## src/rtl/nsum_pkg.sv

```systemverilog
// rtl/nsum_pkg.sv - shared types and default widths for the triangular-number engine
// Contents: FSM state type, default operand/result widths.
package nsum_pkg;

  typedef enum logic [1:0] {
    IDLE = 2'd0,
    BUSY = 2'd1,
    DONE = 2'd2
  } nsum_state_t;

  localparam int N_W_DEF   = 3;
  localparam int SUM_W_DEF = 4;

endpackage

```

## src/rtl/nsum_datapath.sv

```systemverilog
// rtl/nsum_datapath.sv - down-counter, accumulator and result register for nsum
// Ports:
//   clk, reset       clock and synchronous active-high reset
//   load_i           capture n_i into the counter and clear the accumulator
//   step_i           add the current counter value to the accumulator, count down
//   finish_i         update the result register (0 when finishing on a load)
//   n_i              requested upper bound
//   last_term_o      counter equals 1 (the term being added is the final one)
//   zero_o           requested bound is zero
//   sum_o            result register
module nsum_datapath
  import nsum_pkg::*;
#(
  parameter int N_W   = N_W_DEF,
  parameter int SUM_W = SUM_W_DEF
) (
  input  logic             clk,
  input  logic             reset,
  input  logic             load_i,
  input  logic             step_i,
  input  logic             finish_i,
  input  logic [N_W-1:0]   n_i,
  output logic             last_term_o,
  output logic             zero_o,
  output logic [SUM_W-1:0] sum_o
);

  logic [N_W-1:0]   cnt_q, cnt_d;
  logic [SUM_W-1:0] acc_q, acc_d;
  logic [SUM_W-1:0] sum_q, sum_d;
  logic [SUM_W-1:0] acc_plus_cnt;

  // Widened addition wraps naturally modulo 2**SUM_W.
  assign acc_plus_cnt = acc_q + SUM_W'(cnt_q);

  always_comb begin
    cnt_d = cnt_q;
    acc_d = acc_q;
    sum_d = sum_q;
    if (load_i) begin
      cnt_d = n_i;
      acc_d = '0;
    end else if (step_i) begin
      cnt_d = cnt_q - 1'b1;
      acc_d = acc_plus_cnt;
    end
    // Finishing together with a load only happens for N=0, whose result is 0;
    // otherwise the final term is folded in directly so sum is ready in DONE.
    if (finish_i) begin
      sum_d = load_i ? '0 : acc_plus_cnt;
    end
  end

  always_ff @(posedge clk) begin
    if (reset) begin
      cnt_q <= '0;
      acc_q <= '0;
      sum_q <= '0;
    end else begin
      cnt_q <= cnt_d;
      acc_q <= acc_d;
      sum_q <= sum_d;
    end
  end

  assign last_term_o = (cnt_q == N_W'(1));
  assign zero_o      = (n_i == '0);
  assign sum_o       = sum_q;

endmodule

```

## src/rtl/nsum.sv

```systemverilog
// rtl/nsum.sv - serial triangular-number engine (sum = 1+2+...+N, one term per cycle)
// Ports:
//   clk        single clock, rising edge
//   reset      synchronous active-high reset
//   N          requested upper bound, sampled only when accepted in IDLE
//   N_valid    request strobe
//   sum        last completed result (modulo 2**SUM_W)
//   sum_valid  one-cycle strobe marking a new result
module nsum
  import nsum_pkg::*;
#(
  parameter int N_W   = N_W_DEF,
  parameter int SUM_W = SUM_W_DEF
) (
  input  logic             clk,
  input  logic             reset,
  input  logic [N_W-1:0]   N,
  input  logic             N_valid,
  output logic [SUM_W-1:0] sum,
  output logic             sum_valid
);

  nsum_state_t state_q, state_d;
  logic        sum_valid_q;
  logic        load, step, finish;
  logic        last_term, zero;

  always_comb begin
    state_d = state_q;
    load    = 1'b0;
    step    = 1'b0;
    finish  = 1'b0;
    case (state_q)
      IDLE: begin
        if (N_valid) begin
          load = 1'b1;
          if (zero) begin
            finish  = 1'b1;
            state_d = DONE;
          end else begin
            state_d = BUSY;
          end
        end
      end
      BUSY: begin
        step = 1'b1;
        if (last_term) begin
          finish  = 1'b1;
          state_d = DONE;
        end
      end
      DONE:    state_d = IDLE;
      default: state_d = IDLE;
    endcase
  end

  // sum_valid is a flop mirroring "next state is DONE", so it is high exactly
  // while the FSM sits in DONE and never glitches.
  always_ff @(posedge clk) begin
    if (reset) begin
      state_q     <= IDLE;
      sum_valid_q <= 1'b0;
    end else begin
      state_q     <= state_d;
      sum_valid_q <= (state_d == DONE);
    end
  end

  assign sum_valid = sum_valid_q;

  nsum_datapath #(
    .N_W  (N_W),
    .SUM_W(SUM_W)
  ) u_datapath (
    .clk        (clk),
    .reset      (reset),
    .load_i     (load),
    .step_i     (step),
    .finish_i   (finish),
    .n_i        (N),
    .last_term_o(last_term),
    .zero_o     (zero),
    .sum_o      (sum)
  );

endmodule

```

## config.mk

```make
export PLATFORM = asap7
export DESIGN_NAME = nsum
export DESIGN_NICKNAME = d
export VERILOG_FILES = /design/src/rtl/nsum_pkg.sv /design/src/rtl/nsum_datapath.sv /design/src/rtl/nsum.sv
export SDC_FILE = /design/constraint.sdc
export NUM_CORES = 1
export LEC_CHECK = 0
export BUFFER_PORTS_ARGS = -buffer_cell BUFx2_ASAP7_75t_R
export CORE_MARGIN = 1
export CORE_UTILIZATION = 25
export CORNER = TC
export CTS_CLUSTER_SIZE = 14
export DETAILED_ROUTE_END_ITERATION = 8
export PLACE_DENSITY_LB_ADDON = 0.25
export SLEW_MARGIN = 30
export SYNTH_ARGS = -nofsm -noshare
export SYNTH_HDL_FRONTEND = slang
export SYNTH_SLANG_ARGS = --single-unit
```

## constraint.sdc

```tcl
# times in ps, capacitances in fF
create_clock -name clk -period 340 [get_ports clk]
set_clock_uncertainty 15 [all_clocks]
set_input_delay 17 -clock clk [delete_from_list [all_inputs] [get_ports clk]]
set_output_delay 17 -clock clk [all_outputs]
set_load 0.5 [all_outputs]
```

======== After elaboration in Yosys (flattened, before gate mapping) ========
Cells that the tools add are included.
word-level totals
  input port bits ......................... 6
  output and inout bits ................... 5
  word-level logic and storage cells ...... 28
  bits in registers ....................... 14
operators by class
  reductions and logical operators ........ 4
  equal/unequal tests ..................... 3
  add/subtract/negate cells ............... 2
  muxes and demuxes ....................... 14
operators with widths
  cell                 count
  $mux 1               6
  $mux 2               3
  $mux 3               2
  $add 4x3->4          1
  $mux 4               1
  $pmux 2 s2           1
  $eq 3x1->1 const B   1
  $logic_not 3->1      1
  $sub 3x1->3 const B  1
  $eq 2x1->1 const B   1
  $eq 2x2->1 const B   1
  $logic_not 2->1      1
  $pmux 1 s2           1
  $reduce_bool 2->1    1
  $reduce_or 2->1      1

======== Logic depth before layout (Yosys ltp) ========
  depth after elaboration ................. 5
  depth in mapped cells ................... 7
  gate-level depth less buffers ........... 6

======== Modules after synthesis ========
From an unflattened synthesis, not the netlist that was laid out.
unflattened totals
  cells, all modules ...................... 89
  area total of the unflattened synthesis .. 10.789 um^2
modules (own cells, without submodules)
  module         area an instance (um^2)  sequential area each (um^2)  cells each  instances
  nsum_datapath  9.200                    3.208                        74          1
  nsum           1.589                    0.583                        15          1

======== Worst setup path before layout ========
OpenSTA, ideal clock, no wires.
  kind .................................... reg2reg
  start ................................... register u_datapath.cnt_q[0]
  end ..................................... register u_datapath.acc_q[2]
  period minus slack after synthesis ...... 257.8 ps
  required time ........................... 304.8 ps
  setup slack ............................. 82.2 ps
  setup time .............................. 20.2 ps
  stages on the path, launching flop included .. 7
  buffers on the path ..................... 1
  arrival ................................. 222.7 ps
  path through ............................ DFFHQNx1 > BUFx3 > OR2x2 > FAx1 > XNOR2x2 > XNOR2x2 > OA211x2
between the ends
  word-level cells in the longest chain between the ends .. 1
RTL lines
  what                    line                 source
  from (decl)             nsum_datapath.sv:28  logic [N_W-1:0] cnt_q, cnt_d;
  from (signal assigned)  nsum_datapath.sv:60  cnt_q <= cnt_d;
  $add 4x3->4             nsum_datapath.sv:34  assign acc_plus_cnt = acc_q + SUM_W'(cnt_q);
  to (signal assigned)    nsum_datapath.sv:57  acc_q <= '0;
  to (signal assigned)    nsum_datapath.sv:61  acc_q <= acc_d;
  to (decl)               nsum_datapath.sv:29  logic [SUM_W-1:0] acc_q, acc_d;
No other way between the ends.
A chain may end at the register's enable or synchronous reset.

======== Final worst setup path ========
  start ................................... register u_datapath.cnt_q[1]
  end ..................................... register u_datapath.acc_q[2]
Same word-level chain as after synthesis.

==> impl_metrics.yaml <==
placement:
  hpwlAfterDp_um: 157
  io_buffers: 10
  gp_congestion: 0.479
  dpl_cell_area_um2: 13.2
worst_setup_path:
  crit_type: "flop to flop"
  path_max_fanout: 9
  critical_path.top_delay_family: "flip-flops"
  worstPathRequired_ps: 355
  crit_arrival_ps: 271
  cp-end-kind: "flop"
  start_kind: "flop"
  path_cells: "FAx1, XNOR2x2, XNOR2x2, OA211x2"
  crit_buf_inv: 0
  cpMaxStageDelayCell: "DFFHQNx1"
  cpMostUsedCell: "XNOR2x2"
  cp_slowest_stage_delay_ps: 87
sta:
  hold_viol_final: 0
  tightest_slew_ps: 91.9
  slew_headroom_pct: 71.3
  tns_ps: 0
  rsz0062_at_grt: "false"
  setup_viol_count_final: 0
  fin_crit_sh_pct: 75.0
  drv_slew: 0
  max_freq_mhz: 3920
  finalCriticalPeriod_ps: 255
die:
  die_h_um: 8.75
  initial_core_util_pct: 26.3
  num_io_pins: 11
  fp-row-count: 24
  core_um2: 43.4
  die_x_um: 8.75
  dieArea_um2: 76.6
clock_network:
  cts_tree: "built"
  clkTransAtPathRegs_ps: 24
  cts_setup_buffers: 0
  postCtsResizedCells: 0
  clock_path_buffers: 2
  numCtsBuffers: 3
  h-tree-depth: 1
  cts_root_buf: "BUFx2"
  clk_latency_ps: 41
  cts_sinks: 13
power:
  pwr-share-clk_pct: 25.3
  p_sw_share_pct: 30.4
  p_per_area_nw_per_um2: 7750
  p_int_uw: 73.5
  p_leak_uw: 0.0110
  ir_worst_vdd_mv: 1.07
  pwr-share-comb_pct: 23.6
  total_power_uw: 106
  p_switching_uw: 32.1
  power_frac_seq_pct: 51.1
worst_hold_path:
  worst_hold_path_type: "input port to flop"
logic_synthesis:
  synth-seq-cells: 13
  postSynthCellCount: 89
  synth_top_area_share_pct: 33.2
  synth.distinct_cells: 29
  yosysSeqAreaShare_pct: 33.2
  synth_area_per_cell_um2: 0.128
  synthesis.area_um2: 11.4
  yosysWarnings: 1
  ys_top_cells_by_area: "DFFHQNx1 33%, NAND2x1 5.4%, AOI21x1 5.1%, OR3x1 4.6%, OA21x2 4.5%"
  syn_nets: 96
  synth_top_cell_by_area: "DFFHQNx1"
layout:
  final_area_um2: 13.6
  utilization_pct: 31.4
  antenna_cells: 0
  area_growth_pct: 19.6
  drive_gt1_share_pct: 37.3
  fillerInstances: 221
  multi_input_area_um2: 6.62
  ff_latch_area_um2: 3.79
  num-nets-final: 110
grt:
  grt_max_degree: 12
  grt_pass1_wl_um: 343
  grt.overflow.total: 0
  gr-usage-all-layers_pct: 3.55
  grt_pass1_vias: 764
routing:
  via_per_inst: 5.22
  wl_per_cell_um: 1.33
  drt_iter0_markers: 40
  antenna_left: 0
  drcViolationCount: 0
  dr.pass1.iters: 4
  vias: 783
  wl_um: 200
outcome:
  status: "complete, no violations"
run:
  maxCapViolCount: 0
==> sequential cells by signal (all words and copies together), names as in the netlist <==
name,cells
u_datapath.acc_q,4
u_datapath.sum_o,4
u_datapath.cnt_q,3
state_q,1
sum_valid,1
==> path summary, 6_finish.rpt <==
path | from | end | slack [ps] | depth (start not counted)
max reg2reg | u_datapath.cnt_q[1]$_SDFFE_PP0P_ | u_datapath.acc_q[2]$_SDFFE_PP0P_ | 85 | 4
min | N[1] | u_datapath.cnt_q[1]$_SDFFE_PP0P_ | 4 | 4
min reg2reg | u_datapath.sum_o[2]$_SDFFE_PP0P_ | u_datapath.sum_o[2]$_SDFFE_PP0P_ | 51 | 2
max | u_datapath.cnt_q[1]$_SDFFE_PP0P_ | u_datapath.acc_q[2]$_SDFFE_PP0P_ | 85 | 4
==> worst register-to-register path: cells and delay by family (launching register included) <==
family                   cells  stage delay [ps]
flip-flops                   1               87
XOR/XNOR                     2               73
adder cells (fa/ha/maj)      1               43
AO/OA/AOI/OAI                1               26
==> metal layers <==
metal  global-route usage (%)  wire [um]
M6                          0          0
M3                       6.43         95
M7                          0          0
M5                       2.47         13
M4                      0.751         10
M2                       7.84         80
==> Yosys cell counts <==
library cell / n
AOI211x1: 1
OAI21x1: 1
BUFx6f: 1
AND3x4: 1
NOR2x2: 1
DFFHQNx1: 13
AND3x1: 5
OR3x1: 6
OR5x1: 1
BUFx4: 1
INVx1: 11
AO21x1: 3
AO32x1: 2
AND2x2: 4
OAI22x1: 1
AO32x2: 1
NOR2x1: 4
OA21x2: 5
AOI21x1: 5
AND5x2: 1
INVx4: 1
BUFx3: 2
XNOR2x2: 2
OA211x2: 3
NAND2x1: 7
AND4x1: 2
XNOR2x1: 1
FAx1: 1
OR2x2: 2
==> cell usage in the layout (no fill, tap or decap), types with 2 or more instances in the layout <==
master	instances
AO32x1	2
OR3x1	6
AOI21x1	5
AND2x2	4
AND3x1	5
OR2x2	2
INVx1	11
OA211x2	3
BUFx2	16
XNOR2x2	2
OA21x2	5
NOR2x1	4
AO21x1	3
DFFHQNx1	13
AND4x1	2
NAND2x1	7
==> power groups by stage <==
stage / sequential, uW / clock [uW] / combinational [uW]
finish: 54.0 / 26.7 / 24.9
floorplan: 54.3 / 0 / 23.1
CTS: 54.0 / 27.7 / 25.0
global placement: 56.0 / 0 / 24.6
global route: 54.4 / 28.8 / 26.2
detailed placement: 56.0 / 0 / 24.5
==> final cells by class <==
type	instances	area share [%]
multi-input combinational	60	48.6
sequential	13	27.8
tap	48	10.3
timing repair buffer	13	7.06
inverter	12	4.17
clock buffer	4	2.14
==> cells by family after synthesis <==
family / Yosys count / share of synthesized area, %
flops: 13 / 33.2
compound gates: 22 / 22.0
simple gates: 34 / 29.9
xor+xnor: 3 / 4.35
fa+ha+maj: 1 / 1.79
buf+inv: 16 / 8.70
==> what timing repair did <==
item | 4_1_cts | 5_1_grt
hold buffers | 2 | 0
hold endpoints to repair | 5 | 0
setup endpoints to repair | 0 | 0
==> metrics by stage <==
stage	hold slack, ps	setup slack (ps)	instances
finish	3.56	84.9	150
global route	4.11	80.3	150
CTS	2.19	85.1	150
detailed placement	29.9	83.7	144
global placement	29.3	85.4	144
floorplan	26.5	82.2	89
(Power assumes the default switching activity.)
